### config.mk
export PLATFORM = ihp-sg13g2
export DESIGN_NAME = led_key_ctrl
export DESIGN_NICKNAME = d
export VERILOG_FILES = /design/src/rtl/led_key_pkg.sv /design/src/rtl/key_debounce.sv /design/src/rtl/led_key_ctrl.sv
export SDC_FILE = /design/constraint.sdc
export NUM_CORES = 1
export LEC_CHECK = 0
export BUFFER_PORTS_ARGS = -buffer_cell sg13g2_buf_2
export CORE_MARGIN = 24
export CORE_UTILIZATION = 65
export DETAILED_ROUTE_END_ITERATION = 7
export GPL_ROUTABILITY_DRIVEN = 0
export PLACE_DENSITY = 0.89
export SLEW_MARGIN = 20
export SYNTH_ARGS = -nofsm -noshare
export SYNTH_HDL_FRONTEND = slang
export SYNTH_SLANG_ARGS = --single-unit
### constraint.sdc
create_clock -name sysclk -period 3.5 [get_ports sysclk]
set_clock_uncertainty 0.2 [all_clocks]
set_input_delay 0.175 -clock sysclk [delete_from_list [all_inputs] [get_ports sysclk]]
set_output_delay 0.175 -clock sysclk [all_outputs]
set_load 0.02 [all_outputs]
### src/rtl/led_key_pkg.sv
// Shared mode encoding and LED decode for led_key_ctrl.
// The BLINK code is always defined here; only led_key_ctrl decides whether it is reachable.
package led_key_pkg;

    localparam int unsigned MODE_W = 3;

    typedef enum logic [MODE_W-1:0] {
        MODE_OFF   = 3'd0,
        MODE_L0    = 3'd1,
        MODE_L1    = 3'd2,
        MODE_BOTH  = 3'd3,
        MODE_BLINK = 3'd4
    } mode_e;

    localparam mode_e MODE_LAST_NOBLINK = MODE_BOTH;
    localparam mode_e MODE_LAST_BLINK   = MODE_BLINK;

    // Static LED pattern {led1, led0} for a mode; BLINK yields its entry pattern.
    function automatic logic [1:0] led_decode(input mode_e m);
        logic [1:0] leds;
        leds = 2'b00;
        case (m)
            MODE_L0:    leds = 2'b01;
            MODE_L1:    leds = 2'b10;
            MODE_BOTH:  leds = 2'b11;
            MODE_BLINK: leds = 2'b01;
            default:    leds = 2'b00;
        endcase
        return leds;
    endfunction

endpackage

### src/rtl/key_debounce.sv
// Synchronizes, debounces and edge-detects one active-low push-button.
// A key held through reset is ignored until it has been seen released.
module key_debounce #(
    parameter int unsigned DEBOUNCE_CYCLES = 500000
) (
    input  logic clk,
    input  logic rst_n,
    input  logic key_n,
    output logic press
);

    localparam int unsigned CNT_W = (DEBOUNCE_CYCLES > 2) ? $clog2(DEBOUNCE_CYCLES) : 1;
    localparam logic [CNT_W-1:0] CNT_MAX = CNT_W'(DEBOUNCE_CYCLES - 1);

    logic [1:0]       sync_q, sync_d;
    logic [1:0]       fill_q, fill_d;
    logic [CNT_W-1:0] cnt_q, cnt_d;
    logic             db_q, db_d;
    logic             armed_q, armed_d;
    logic             press_q, press_d;

    always_ff @(posedge clk or negedge rst_n) begin
        if (!rst_n) begin
            sync_q  <= 2'b11;
            fill_q  <= 2'd0;
            cnt_q   <= '0;
            db_q    <= 1'b1;
            armed_q <= 1'b0;
            press_q <= 1'b0;
        end else begin
            sync_q  <= sync_d;
            fill_q  <= fill_d;
            cnt_q   <= cnt_d;
            db_q    <= db_d;
            armed_q <= armed_d;
            press_q <= press_d;
        end
    end

    always_comb begin
        sync_d  = {sync_q[0], key_n};
        fill_d  = (fill_q == 2'd2) ? fill_q : fill_q + 2'd1;
        cnt_d   = '0;
        db_d    = db_q;
        // Count consecutive cycles of disagreement; any agreeing cycle restarts.
        if (sync_q[1] != db_q) begin
            if (cnt_q == CNT_MAX) begin
                db_d = sync_q[1];
            end else begin
                cnt_d = cnt_q + CNT_W'(1);
            end
        end
        // Arm only once the synchronizer carries real samples showing a released key.
        armed_d = armed_q | ((fill_q == 2'd2) & sync_q[1] & db_q);
        press_d = armed_q & db_q & ~db_d;
    end

    assign press = press_q;

endmodule

### src/rtl/led_key_ctrl.sv
// Two-key LED mode controller: key0 steps forward, key1 steps back, both return to OFF.
// Define LED_KEY_CTRL_BLINK_EN to add the BLINK mode and its half-period counter.
module led_key_ctrl
    import led_key_pkg::*;
#(
    parameter int unsigned DEBOUNCE_CYCLES   = 500000,
    parameter int unsigned BLINK_HALF_CYCLES = 12500000
) (
    input  logic              sysclk,
    input  logic              rst_n,
    input  logic              key0,
    input  logic              key1,
    output logic              led0,
    output logic              led1,
    output logic [MODE_W-1:0] mode
);

`ifdef LED_KEY_CTRL_BLINK_EN
    localparam mode_e MODE_LAST = MODE_LAST_BLINK;
    localparam int unsigned BLINK_W = (BLINK_HALF_CYCLES > 2) ? $clog2(BLINK_HALF_CYCLES) : 1;
    localparam logic [BLINK_W-1:0] BLINK_MAX = BLINK_W'(BLINK_HALF_CYCLES - 1);
`else
    localparam mode_e MODE_LAST = MODE_LAST_NOBLINK;
`endif

    logic  press0, press1;
    mode_e mode_q, mode_d;
    logic  led0_q, led0_d;
    logic  led1_q, led1_d;

    key_debounce #(.DEBOUNCE_CYCLES(DEBOUNCE_CYCLES)) u_key0 (
        .clk   (sysclk),
        .rst_n (rst_n),
        .key_n (key0),
        .press (press0)
    );

    key_debounce #(.DEBOUNCE_CYCLES(DEBOUNCE_CYCLES)) u_key1 (
        .clk   (sysclk),
        .rst_n (rst_n),
        .key_n (key1),
        .press (press1)
    );

`ifdef LED_KEY_CTRL_BLINK_EN
    logic [BLINK_W-1:0] blink_cnt_q, blink_cnt_d;
    logic               phase_q, phase_d;

    always_ff @(posedge sysclk or negedge rst_n) begin
        if (!rst_n) begin
            blink_cnt_q <= '0;
            phase_q     <= 1'b0;
        end else begin
            blink_cnt_q <= blink_cnt_d;
            phase_q     <= phase_d;
        end
    end
`endif

    always_ff @(posedge sysclk or negedge rst_n) begin
        if (!rst_n) begin
            mode_q <= MODE_OFF;
            led0_q <= 1'b0;
            led1_q <= 1'b0;
        end else begin
            mode_q <= mode_d;
            led0_q <= led0_d;
            led1_q <= led1_d;
        end
    end

    always_comb begin
        mode_d = mode_q;
        case ({press1, press0})
            2'b11: mode_d = MODE_OFF;
            2'b01: mode_d = (mode_q == MODE_LAST) ? MODE_OFF
                          : mode_e'(MODE_W'(mode_q) + MODE_W'(1));
            2'b10: mode_d = (mode_q == MODE_OFF) ? MODE_LAST
                          : mode_e'(MODE_W'(mode_q) - MODE_W'(1));
            default: mode_d = mode_q;
        endcase

        // LEDs follow the next mode so they change on the same edge as mode.
        {led1_d, led0_d} = led_decode(mode_d);

`ifdef LED_KEY_CTRL_BLINK_EN
        blink_cnt_d = '0;
        phase_d     = 1'b0;
        // Staying in BLINK: run the half-period counter; entry uses the static 1/0 pattern.
        if (mode_d == MODE_BLINK && mode_q == MODE_BLINK) begin
            phase_d = phase_q;
            if (blink_cnt_q == BLINK_MAX) begin
                phase_d = ~phase_q;
            end else begin
                blink_cnt_d = blink_cnt_q + BLINK_W'(1);
            end
            led0_d = ~phase_d;
            led1_d = phase_d;
        end
`endif
    end

    assign mode = MODE_W'(mode_q);
    assign led0 = led0_q;
    assign led1 = led1_q;

endmodule

Word level (Yosys, flattened, before mapping)
Index checks and enable logic that the tools add are counted. Widths: inputs -> output; s select.

$add $sub $neg: 6. Eq/ne operators: 14. Multiplexer cells: 12. Bitwise operators: 12. Reduce and logical (&&, ||, !) cells: 2.

Operator list (count): $mux 19 (4); $add 19x1->19 const B (2); $eq 19x19->1 const B (2); $eq 3x2->1 const B (3); $pmux 3 s3 (1); $and 1x1->1 (8); $eq 2x2->1 const B (4); $mux 3 (2); $pmux 2 s3 (1); $add 2x1->2 const B (2); $mux 1 (4); $add 3x1->3 const B (1); $eq 3x1->1 const B (1); $eq 3x3->1 const B (1); $logic_not 3->1 (1); $sub 3x1->3 const B (1); $eq 2x1->1 const B (1); $ne 1x1->1 (2); $not 1->1 (2); $or 1x1->1 (2); $reduce_or 2->1 (1).

Bits in registers: 57. Bits of input ports: 4.

Longest topological paths before layout
Gate-level depths: netlist of run 1.

Depth after elaboration: 6. Depth in mapped cells: 6. Gate-level depth less buffers: 4.

By module
From an unflattened synthesis of run 1, not the netlist that was laid out.

Cell total of the unflattened synthesis: 271. Area, all modules: 5022.3 µm².

Modules (own cells, without submodules): key_debounce (instances 2, cells each 120, area each 2257.1 µm²); led_key_ctrl (instances 1, cells each 31, area each 508.0 µm²).

Worst setup path before layout of run 1
OpenSTA, ideal clock, no wires.

Path kind: reg-to-reg. Start point: register u_key0.cnt_q[0]. End point: register u_key0.cnt_q[18]. Setup time: 138 ps. Arrival: 963 ps. Required time: 3162 ps. Setup slack: 2199 ps. Cell stages (with the launch flop): 7. Buffers on the path: 2. Period minus slack after synthesis: 1301 ps. Cells stage by stage: dfrbpq_1 > nand4_1 > buf_4 > or4_1 > buf_4 > or3_1 > a221oi_1.

Word-level cells in the longest chain between the ends: 3. Elaborated cells between the ends (all ways): 4.

Ends and longest elaborated chain: start: declaration (line key_debounce.sv:17) `logic [CNT_W-1:0] cnt_q, cnt_d;`; start signal: assignment (line key_debounce.sv:33) `cnt_q <= cnt_d;`; $add 19x1->19 / $eq 19x19->1 (equally long branches) (line key_debounce.sv:50, key_debounce.sv:47); $mux 19 * (line key_debounce.sv:47) `if (cnt_q == CNT_MAX) begin`; $mux 19 * (line key_debounce.sv:46) `if (sync_q[1] != db_q) begin`; named net u_key0.cnt_d[18] (line key_debounce.sv:17).

Mark *: on every way through the listed nets, which the timed path passes. The rest lies on a longest branch. A chain may end at the register's enable or synchronous reset.

Worst setup path after layout of run 1
Start point: register u_key1.cnt_q[5]. End point: register u_key1.cnt_q[18].

Word-level cells in the longest chain between the ends: 3. Elaborated cells between the ends (all ways): 4.

Ends and longest elaborated chain (line): start: declaration (key_debounce.sv:17); start signal: assignment (key_debounce.sv:33); $add 19x1->19 / $eq 19x19->1 (equally long branches) (key_debounce.sv:50, key_debounce.sv:47); $mux 19 * (key_debounce.sv:47); $mux 19 * (key_debounce.sv:46); named net u_key1.cnt_d[18] (key_debounce.sv:17).

Marked as above.

==> results of run 1 <==
-- power groups by stage --
stage	Sequential [mW]	Clock, mW	Combinational (mW)
after detailed placement	0.895	0	0.0222
after global routing	0.887	0.572	0.0290
after global placement	0.894	0	0.0214
after CTS	0.887	0.541	0.0258
after floorplan	0.894	0	0.00895
final	0.887	0.534	0.0257
-- area by class of cell --
| type | count | area share |
|---|---|---|
| Timing Repair Buffer | 26 | 0.0453 |
| Clock inverter | 7 | 0.00695 |
| Inverter | 17 | 0.0169 |
| Clock buffer | 17 | 0.0715 |
| Sequential cell | 57 | 0.509 |
| Multi-Input combinational cell | 181 | 0.350 |
-- sequential cells by signal, indices dropped and copies added, names as in the netlist --
register and count:
u_key1.fill_q 2, led1 1, u_key1.db_q 1, u_key1.cnt_q 19
u_key1.press 1, u_key0.cnt_q 19, u_key0.press 1, u_key0.fill_q 2
u_key1.armed_q 1, mode 3, u_key0.db_q 1, u_key1.sync_q 2
u_key0.armed_q 1, u_key0.sync_q 2, led0 1
-- through the flow --
step	util	area, µm²	power, mW
after floorplan	-	4930	0.903
after global placement	0.688	4970	0.915
after detailed placement	0.688	4970	0.917
after CTS	0.759	5480	1.45
after global routing	0.759	5480	1.49
final	0.759	5480	1.45
-- synth_stat cells, drive strengths merged --
cell	instances	area share
dfrbpq	57	0.57
nor2	28	0.041
xnor2	23	0.068
nor3	18	0.033
inv	17	0.019
nor4	14	0.031
nand3	13	0.024
buf	12	0.026
nand4	10	0.022
o21ai	10	0.018
xor2	10	0.029
nand2b	9	0.017
nand2	8	0.012
or3	7	0.018
a221oi	6	0.018
and2	6	0.011
or2	4	0.0074
and4	3	0.0088
mux2	3	0.011
nor2b	3	0.0055
or4	2	0.0059
a21o	1	0.0026
a21oi	1	0.0018
a22oi	1	0.0022
and3	1	0.0026
-- path summary, 6_finish.rpt --
check / startpoint / endpoint / slack (ps) / cells after the start
setup / recovery: u_key1.cnt_q[5] / u_key1.cnt_q[18] / 1880 / 4
setup reg to reg: u_key1.cnt_q[5] / u_key1.cnt_q[18] / 1880 / 4
hold reg to reg: u_key0.fill_q[0] / u_key0.fill_q[0] / 80 / 1
min in group asynchronous: rst_n / u_key1.cnt_q[7] / 230 / 2
max in group asynchronous: rst_n / u_key1.press / 2120 / 5
hold / removal: u_key0.fill_q[0] / u_key0.fill_q[0] / 80 / 1
-- cell families (layout without fill, tap and decap cells) --
kind of cell    count (synthesis)  count (layout)  share of synthesized area
compound gates                 19              19                     0.0427
flops                          57              57                      0.566
xor+xnor                       33              33                     0.0971
buf+inv                        29              67                     0.0445
simple gates                  126             126                      0.239
mux                             3               3                     0.0110
-- timing repair --
item | 4_1_cts | 5_1_grt
hold buffers | 5 | 0
gates resized for setup | 0 | 0
endpoints found under the hold margin | 6 | 0
-- worst reg2reg max path, stage by stage (launching register included) --
cell      delay, ps
dfrbpq_1        240
nand4_1         370
or4_1           370
or3_1           160
a221oi_1        130
-- metal layers --
metal | vias up | wire, µm | GRT usage
Metal5 | - | 0 | 0
Metal4 | 0 | 251 | 0
Metal3 | 55 | 2790 | 0.0843
Metal2 | 901 | 3830 | 0.151
Metal1 | 1043 | - | -
==> summary by stage, run 1 <==
STA
Adding up every negative setup slack in the final design gives 0 ps. Setup repair after global routing left no endpoint under its margin. Timing would allow up to 616 MHz. The number of max-slew violations in the final report is 0. The worst setup margin is around 1900 ps. The max-fanout violation count is 1.

The worst slew margin relative to its limit is 0.839. The final period demand of the worst path is about 1600 ps. Setup violations remaining at the end of the flow were counted as 0.

At the pin with the least slew margin, the transition time is roughly 400 ps. Across all hold checks on the routed design, the worst slack comes to just over 80 ps. The number of hold-slack violations in the final timing report is 0.

In the finished design, the share of the clock period the worst path needs comes to 0.464.

Critical path
The arrival time of the worst setup path is around 1600 ps. The required time reported for the critical path endpoint is between 3000 and 4000 ps. The worst setup path is captured at a flip-flop. The critical path is of the flip-flop to flip-flop type. The cell with the biggest individual delay on the critical path is nand4_1. The launching element type of the critical path is a flip-flop. In this run the worst path has a maximum fanout of 8. For this run, the slowest stage of the critical path takes between 300 and 400 ps.

Broken down by cell family, the worst path's largest delay share belongs to simple AND/OR/NAND/NOR gates. The buffers plus inverters on the worst setup path is 0. The critical path goes through nand4_1 -> or4_1 -> or3_1 -> a221oi_1.

Placement
The HPWL after detailed placement is between 4000 and 5000 µm. In this run, placement finished with an instance count of between 200 and 300. During placement, the flow inserted port buffers numbering 8. OpenSTA, run right after detailed placement, puts the worst setup slack at about 1900 ps.

CTS
After clock tree synthesis, the setup repair step added 0 buffers. Clock-pin slew was measured on the worst setup and hold paths at roughly 30 ps. The clock root buffer is buf_4.

The maximum buffer depth of the clock tree is 2. TritonCTS built the clock tree. Buffers inserted during clock tree synthesis total 17. The number of clock sinks is 57. The clock latency of the later-clocked register in the worst-skew pair is 320 ps. The H-tree was split into 4 levels.

Pwr
The share of total power dissipated in combinational logic is 0.018. The areal power density over the cells is 264 nW/µm². IR analysis of the VDD net gives a maximum drop of roughly 1800 µV. Of the total power, registers draw 0.613. Summed over all cells, the static leakage comes to ~140 nW. The share of total power dissipated in the clock network is 0.369. The net switching power figure is 207 µW. The fraction of power spent switching nets is 0.143. The cell internal power dissipation is 1.24 mW.

Detailed routing
The DRC violations left is 0. Dividing the detail-routed via count by the number of cells gives around 6.6. Dividing the detail-routed wire length by the instance count gives 22.5 µm. The routed layout has between 1500 and 2000 vias. The violation count after the first detailed-route iteration is approximately 130. The antenna violation net count after detailed routing is 0. The wire length reported by the detailed router is between 6000 and 7000 µm.

The first detailed-routing pass ran for 4 iterations.

Floorplan
For this configuration, the core starts out at a cell density of 0.683. The inserted tap cell count is 0. The die boundary height is roughly 140 µm. The die covers between 15000 and 20000 µm². The floorplan core area is around 7200 µm². The floorplan die width is around 140 µm. After floorplanning, the core was divided into 22 placement rows. 9 I/O pins were placed.

Worst hold path
In this run the worst hold path is classified as flip-flop to flip-flop.

Global route
The via count of the first global-routing pass was between 1500 and 2000. The number of antenna violations at the first check in global routing is 0. The largest net degree at the start of global routing is 17. The first global-routing pass estimated between 10000 and 15000 µm of wire.

The total track usage is 0.0568. The sum of overflow across all layers after global routing is 0.

Layout
At the end of the flow, the number of nets in the layout was just over 300. The repair_antennas step left the layout with diodes totalling 0. Compared with the post-synthesis result, the final layout area differs by 11.2%. The library cells used most frequently in the layout, excluding fill and tap cells, are dfrbpq_1, nor2_1, inv_1. The library cell used most frequently in the layout, excluding fill and tap cells, is dfrbpq_1. The layout has around 300 filler cells.

The area occupied by multi-input gates is ~1900 µm². The finished layout holds slightly above 300 standard cells, fillers aside. The sequential cells in the finished layout cover a total of about 2800 µm². In the final layout, the share of cells above drive strength 1 is 0.0820.

Flow run
Max-cap violations in this run came to 0.

Logic synthesis
The flip-flop and latch count after synthesis is 57. The count of mapped cells out of synthesis is between 200 and 300. The area of the mapped netlist is roughly 4900 µm².

A synthesized cell averages 18.5 µm². The share of the Yosys chip area taken by registers is 0.566. The unique cell type count in the Yosys netlist is 27. For this run, the number of Yosys warnings is 1. The post-synth net total is about 270.

Run status
The run finished, with violations left. The final reports fail on fanout limit.
Power figures use the tool's default switching activity.
==> run 2: changes to the inputs <==
--- a/config.mk
+++ b/config.mk
@@ -7,10 +7,10 @@
 export LEC_CHECK = 0
 export BUFFER_PORTS_ARGS = -buffer_cell sg13g2_buf_2
 export CORE_MARGIN = 24
-export CORE_UTILIZATION = 65
+export CORE_UTILIZATION = 60
 export DETAILED_ROUTE_END_ITERATION = 7
 export GPL_ROUTABILITY_DRIVEN = 0
-export PLACE_DENSITY = 0.89
+export PLACE_DENSITY = 0.83
 export SLEW_MARGIN = 20
 export SYNTH_ARGS = -nofsm -noshare
 export SYNTH_HDL_FRONTEND = slang
==> constraint.sdc (replaced) <==
create_clock -name sysclk -period 1.64 [get_ports sysclk]
set_clock_uncertainty 0.2 [all_clocks]
set_input_delay 0.082 -clock sysclk [delete_from_list [all_inputs] [get_ports sysclk]]
set_output_delay 0.082 -clock sysclk [all_outputs]
set_load 0.02 [all_outputs]
==> summary by stage, run 2 (synthesis gave the netlist of run 1 again) <==
Critical path
The endpoint kind of the worst setup timing path is a flip-flop (unchanged). The required time reported for the critical path endpoint came to 1610 ps (was 3480 ps). The worst reg-to-reg setup slack is 230 ps (was 1880 ps). The arrival time of the worst setup path is 1380 ps (was 1600 ps). The highest fanout seen on the critical path came to 7 (was 8). The reg-to-reg endpoint is u_key0.cnt_q[18] (was u_key1.cnt_q[18]). The reg-to-reg startpoint was u_key0.cnt_q[0] (was u_key1.cnt_q[5]). The startpoint-to-endpoint class of the critical path was flip-flop to flip-flop (unchanged).

The depth of the most critical reg-to-reg path is 4 (unchanged). The launching element type of the critical path was a flip-flop (unchanged).

Layout
The area added between synthesis and finish is 11.4% (was 11.2%). The area occupied by multi-input gates is 1920 µm² (unchanged). The final antenna diode count is 0 (unchanged). The ratio of cells with drive above 1 in the final layout was 0.0812 (was 0.0820). The storage element area was 2790 µm² (unchanged). Commonest cells after routing, fill and taps aside: dfrbpq_1, nor2_1, inv_1 (unchanged). The number of nets in the layout came to 307 (was 304). The number of filler cells placed in the layout is 332 (was 298). The commonest non-fill, non-tap cell in the layout is dfrbpq_1 (unchanged).

Pwr
The areal power density over the cells came to 561 nW/µm² (was 264 nW/µm²). The total leakage power is 182 nW (was 141 nW). The overall power of the completed layout was 3.08 mW (was 1.45 mW).

The worst vdd rail ir drop is 5190 µV (was 1850 µV).

Worst hold path
The hold path startpoint is u_key0.sync_q[0] (was u_key0.fill_q[0]). The worst min-delay path class is flip-flop to flip-flop (unchanged). The hold path endpoint is u_key0.sync_q[1] (was u_key0.fill_q[0]). The worst hold path stage count is 0 (was 1).

STA
The number of hold-slack violations in the final timing report came to 1 (was 0). The share of the cycle needed by the critical path after routing is 0.859 (was 0.464). The final period demand of the worst path is 1410 ps (was 1620 ps). The worst slew margin relative to its limit is 0.885 (was 0.839). The highest achievable clock rate is 710 MHz (was 616 MHz). The final setup TNS is 0 ps (unchanged). Unrepaired setup endpoints after global routing: no (unchanged). The slew at the pin closest to its max-slew limit is 289 ps (was 403 ps). The final setup violation count is 0 (unchanged). The worst hold slack after final layout is -2.91 ps (was 81.2 ps). The max-fanout violation count came to 1 (unchanged). The number of max-slew violations in the final report is 0 (unchanged).

Global route
The wire length of the first global-routing pass is 11700 µm (about the same). The sum of overflow across all layers after global routing is 0 (unchanged). The via count of the first global-routing pass came to 2028 (was 1987). The largest net degree at the start of global routing was 17 (unchanged). The total track usage came to 0.0527 (was 0.0568). The number of antenna violations at the first check in global routing is 0 (unchanged).

Run status
Violations in the final reports: hold timing, fanout limit (was fanout limit). Run status: finished with violations (unchanged).

Floorplan
The floorplan row count is 23 (was 22). The floorplan core area is 7850 µm² (was 7220 µm²). The I/O pin count was 9 (unchanged).

The die boundary height is 139 µm (was 135 µm). The floorplan die width is 139 µm (was 135 µm). The inserted tap cell count came to 0 (unchanged). The total die area is 19200 µm² (was 18300 µm²). The initial core utilization came to 0.629 (was 0.683).

Flow run
The number of maximum-capacitance violations was 0 (unchanged).

CTS
The number of clock sinks is 57 (unchanged). The clock tree from TritonCTS is built (unchanged). The clock latency of the later-clocked register in the worst-skew pair is 320 ps (about the same). The maximum buffer depth of the clock tree was 2 (unchanged). The number of post-CTS setup repair buffers is 0 (unchanged). The clock transition at the registers of the reported paths is 30 ps (about the same). The number of H-tree levels is 4 (unchanged). The clock buffer count from CTS came to 17 (unchanged).

The post-cts repair resize count is 0 (unchanged). The clock root buffer is buf_4 (unchanged).

Detailed routing
The wire length reported by the detailed router is 6740 µm (was 6870 µm). The antenna violation net count after detailed routing was 0 (unchanged). The routed length per instance came to 21.9 µm (was 22.5 µm). The first-pass iteration count of the detailed router is 4 (unchanged). The total via count after detailed routing was 1996 (was 1999).

The DRC violations left is 0 (unchanged). The violation count after the first detailed-route iteration was 125 (was 128). The ratio of routed vias to standard cells is 6.48 (was 6.55).

Placement
The count of port buffers added during placement is 8 (unchanged). The HPWL after detailed placement was 4610 µm (was 4740 µm).
## run 2: changes by cell type in the layout (fill, tap and decap cells not counted)
cell | before | now
dlygate4sd3_1 | 5 | 4
buf_1 | 13 | 17
## run 2: stage by stage
stage,utilization,instance area [µm²],setup slack (ps),instances
final,0.701,5500,232,308
after detailed placement,0.638,5000,248,280
after floorplan,-,4930,339,267
after CTS,0.701,5500,235,308
after global routing,0.701,5500,136,308
after global placement,0.638,5000,325,280
## run 2: cell type report
type | count | share of cell area
Sequential cell | 57 | 0.508
Multi-Input combinational cell | 181 | 0.350
Clock buffer | 17 | 0.0713
Clock inverter | 7 | 0.00693
Inverter | 17 | 0.0168
Timing Repair Buffer | 29 | 0.0475
## run 2: routing by layer
metal / up-vias / routed length (µm) / GRT usage
Metal3: 48 / 2910 / 0.0823
Metal4: 0 / 218 / 0.00143
Metal1: 1054 / - / -
Metal2: 894 / 3610 / 0.133
Metal5: - / 0 / 0
## run 2: worst max path at each step
stage	from	endpoint	slack, ps	depth (start not counted)
2_1_floorplan	u_key0.cnt_q[0]	u_key0.cnt_q[18]	340	6
3_3_place_gp	u_key1.cnt_q[1]	u_key1.db_q	330	4
3_5_place_dp	u_key0.cnt_q[0]	u_key0.cnt_q[18]	250	4
4_1_cts	u_key0.cnt_q[0]	u_key0.cnt_q[18]	240	4
5_1_grt	u_key0.cnt_q[0]	u_key0.cnt_q[18]	140	4
6_report	u_key0.cnt_q[0]	u_key0.cnt_q[18]	230	4
## run 2: repair_timing
item                       CTS  global route
hold endpoints to repair    11             0
hold buffers                 4             0
setup endpoints to repair    0             0
## run 2: worst max-delay path: stages (launching register included)
cell,delay (ps)
dfrbpq_1,230
nand4_1,180
or4_1,340
or3_1,170
a221oi_1,140
## run 2: report_power, final
part	switching (mW)	internal, mW
Combinational	0.0329	0.0205
Sequential	0.0113	1.88
Clock	0.392	0.745
Total	0.436	2.65
==> run 3: changes to the inputs <==
--- a/config.mk
+++ b/config.mk
@@ -11,6 +11,7 @@
 export DETAILED_ROUTE_END_ITERATION = 7
 export GPL_ROUTABILITY_DRIVEN = 0
 export PLACE_DENSITY = 0.83
+export RECOVER_POWER = 50
 export SLEW_MARGIN = 20
 export SYNTH_ARGS = -nofsm -noshare
 export SYNTH_HDL_FRONTEND = slang
==> summary by stage, run 3 (synthesis gave the netlist of run 1 again) <==
CTS
The clock tree from TritonCTS is built (unchanged). The clock root buffer was buf_4 (unchanged). The clock buffer count from CTS was 17 (unchanged). The maximum buffer depth of the clock tree came to 2 (unchanged).

The number of clock sinks came to 57 (unchanged). The clock transition at the registers of the reported paths is 30 ps (about the same). The post-cts repair resize count is 0 (unchanged). The post-cts hold buffer count was 4 (unchanged). The number of H-tree levels is 4 (unchanged). The number of post-CTS setup repair buffers came to 0 (unchanged). The clock latency of the later-clocked register in the worst-skew pair is 320 ps (about the same).

Global route
The sum of overflow across all layers after global routing is 0 (unchanged). The largest net degree at the start of global routing was 17 (unchanged). The via count of the first global-routing pass is 2028 (unchanged). The total track usage is 0.0527 (unchanged). The number of antenna violations at the first check in global routing is 0 (unchanged). The wire length of the first global-routing pass is 11700 µm (unchanged).

Worst hold path
The worst min-delay path class is flip-flop to flip-flop (unchanged). The worst hold path stage count is 0 (unchanged). The hold path endpoint was u_key0.sync_q[1] (unchanged).

The hold path startpoint is u_key0.sync_q[0] (unchanged).

STA
The worst setup margin is 231 ps (was 232 ps). The highest achievable clock rate came to 710 MHz (about the same). The slew at the pin closest to its max-slew limit is 289 ps (about the same).

The worst hold slack after final layout is -2.91 ps (about the same). The final setup violation count was 0 (unchanged). The number of max-slew violations in the final report is 0 (unchanged). The final setup TNS came to 0 ps (unchanged). Unrepaired setup endpoints after global routing: no (unchanged). The final period demand of the worst path is 1410 ps (about the same). The share of the cycle needed by the critical path after routing was 0.859 (about the same). The number of hold-slack violations in the final timing report was 1 (unchanged). The worst slew margin relative to its limit is 0.885 (about the same). The max-fanout violation count is 1 (unchanged).

Detailed routing
The DRC violations left was 0 (unchanged). The ratio of routed vias to standard cells is 6.46 (was 6.48). The routed length per instance came to 21.9 µm (about the same). The wire length reported by the detailed router is 6730 µm (was 6740 µm). The total via count after detailed routing is 1989 (was 1996). The antenna violation net count after detailed routing came to 0 (unchanged). The violation count after the first detailed-route iteration is 119 (was 125). The first-pass iteration count of the detailed router is 4 (unchanged).

Critical path
The reg-to-reg startpoint is u_key0.cnt_q[0] (unchanged). The highest fanout seen on the critical path is 7 (unchanged). The worst reg-to-reg setup slack is 230 ps (about the same). The startpoint-to-endpoint class of the critical path is flip-flop to flip-flop (unchanged).

The arrival time of the worst setup path is 1380 ps (about the same). The required time reported for the critical path endpoint is 1610 ps (about the same). The launching element type of the critical path is a flip-flop (unchanged). The depth of the most critical reg-to-reg path came to 4 (unchanged). The endpoint kind of the worst setup timing path is a flip-flop (unchanged).

The reg-to-reg endpoint is u_key0.cnt_q[18] (unchanged).

Placement
The number of instances in the placed design is 280 (unchanged). The HPWL after detailed placement came to 4610 µm (unchanged). The instance area at placement was 5000 µm² (unchanged). The pre-CTS setup slack is 248 ps (unchanged). The count of port buffers added during placement came to 8 (unchanged).

Layout
The number of nets in the layout was 307 (unchanged). The area added between synthesis and finish was 11.2% (was 11.4%). The post-route non-filler standard cell count is 308 (unchanged). The summed area of non-filler cells in the final layout was 5490 µm² (was 5500 µm²). The storage element area is 2790 µm² (unchanged). The commonest non-fill, non-tap cell in the layout is dfrbpq_1 (unchanged).

The final antenna diode count came to 0 (unchanged). The area occupied by multi-input gates was 1920 µm² (unchanged). Commonest cells after routing, fill and taps aside: dfrbpq_1, nor2_1, inv_1 (unchanged). The ratio of cells with drive above 1 in the final layout came to 0.0617 (was 0.0812). The number of filler cells placed in the layout is 332 (unchanged).

Pwr
The worst vdd rail ir drop is 5200 µV (was 5190 µV). The total leakage power is 182 nW (about the same). The areal power density over the cells is 562 nW/µm² (was 561 nW/µm²).

Floorplan
The initial core utilization is 0.629 (unchanged). The floorplan row count is 23 (unchanged). The I/O pin count was 9 (unchanged). The floorplan core area was 7850 µm² (unchanged).

The total die area is 19200 µm² (unchanged). The inserted tap cell count is 0 (unchanged). The die boundary height is 139 µm (unchanged). The floorplan die width was 139 µm (unchanged).

Flow run
The number of maximum-capacitance violations was 0 (unchanged).

Run status
Run status: finished with violations (unchanged). Violations in the final reports: hold timing, fanout limit (unchanged).
-- run 3: cell count changes in the layout (fill, tap and decap cells not counted) --
cell | before | now
buf_1 | 17 | 23
buf_2 | 8 | 2
-- run 3: layer usage --
layer   wire length, µm  up-vias  global-route usage
Metal1                -     1054                   -
Metal2             3630      892               0.133
Metal3             2900       43              0.0823
Metal4              195        0             0.00143
Metal5                0        -                   0
-- run 3: stage by stage --
| stage | hold WS, ps | utilization | power, mW |
|---|---|---|---|
| final | -2.91 | 0.699 | 3.08 |
| after CTS | 1.08 | 0.701 | 3.10 |
| after global routing | 8.41 | 0.699 | 3.18 |
| after floorplan | -67.2 | - | 1.93 |
| after global placement | -16.0 | 0.638 | 1.96 |
| after detailed placement | -15.2 | 0.638 | 1.96 |
-- run 3: where the power goes --
part | internal, mW | switching, mW
logic | 0.0202 | 0.0329
registers | 1.88 | 0.0113
clock network | 0.745 | 0.392
-- run 3: final cells by class --
type / count / share of cell area
Clock buffer: 17 / 0.0714
Inverter: 17 / 0.0169
Sequential cell: 57 / 0.509
Multi-Input combinational cell: 181 / 0.350
Timing Repair Buffer: 29 / 0.0456
Clock inverter: 7 / 0.00694
-- run 3: worst max-delay path by stage --
stage | startpoint | endpoint | slack (ps) | depth (start not counted)
floorplan | u_key0.cnt_q[0] | u_key0.cnt_q[18] | 340 | 6
global placement | u_key1.cnt_q[1] | u_key1.db_q | 330 | 4
detailed placement | u_key0.cnt_q[0] | u_key0.cnt_q[18] | 250 | 4
CTS | u_key0.cnt_q[0] | u_key0.cnt_q[18] | 240 | 4
global route | u_key0.cnt_q[0] | u_key0.cnt_q[18] | 140 | 4
finish | u_key0.cnt_q[0] | u_key0.cnt_q[18] | 230 | 4
-- run 3: critical path, cell delays in order (launching register included) --
cell	delay, ps
dfrbpq_1	230
nand4_1	180
or4_1	340
or3_1	170
a221oi_1	140
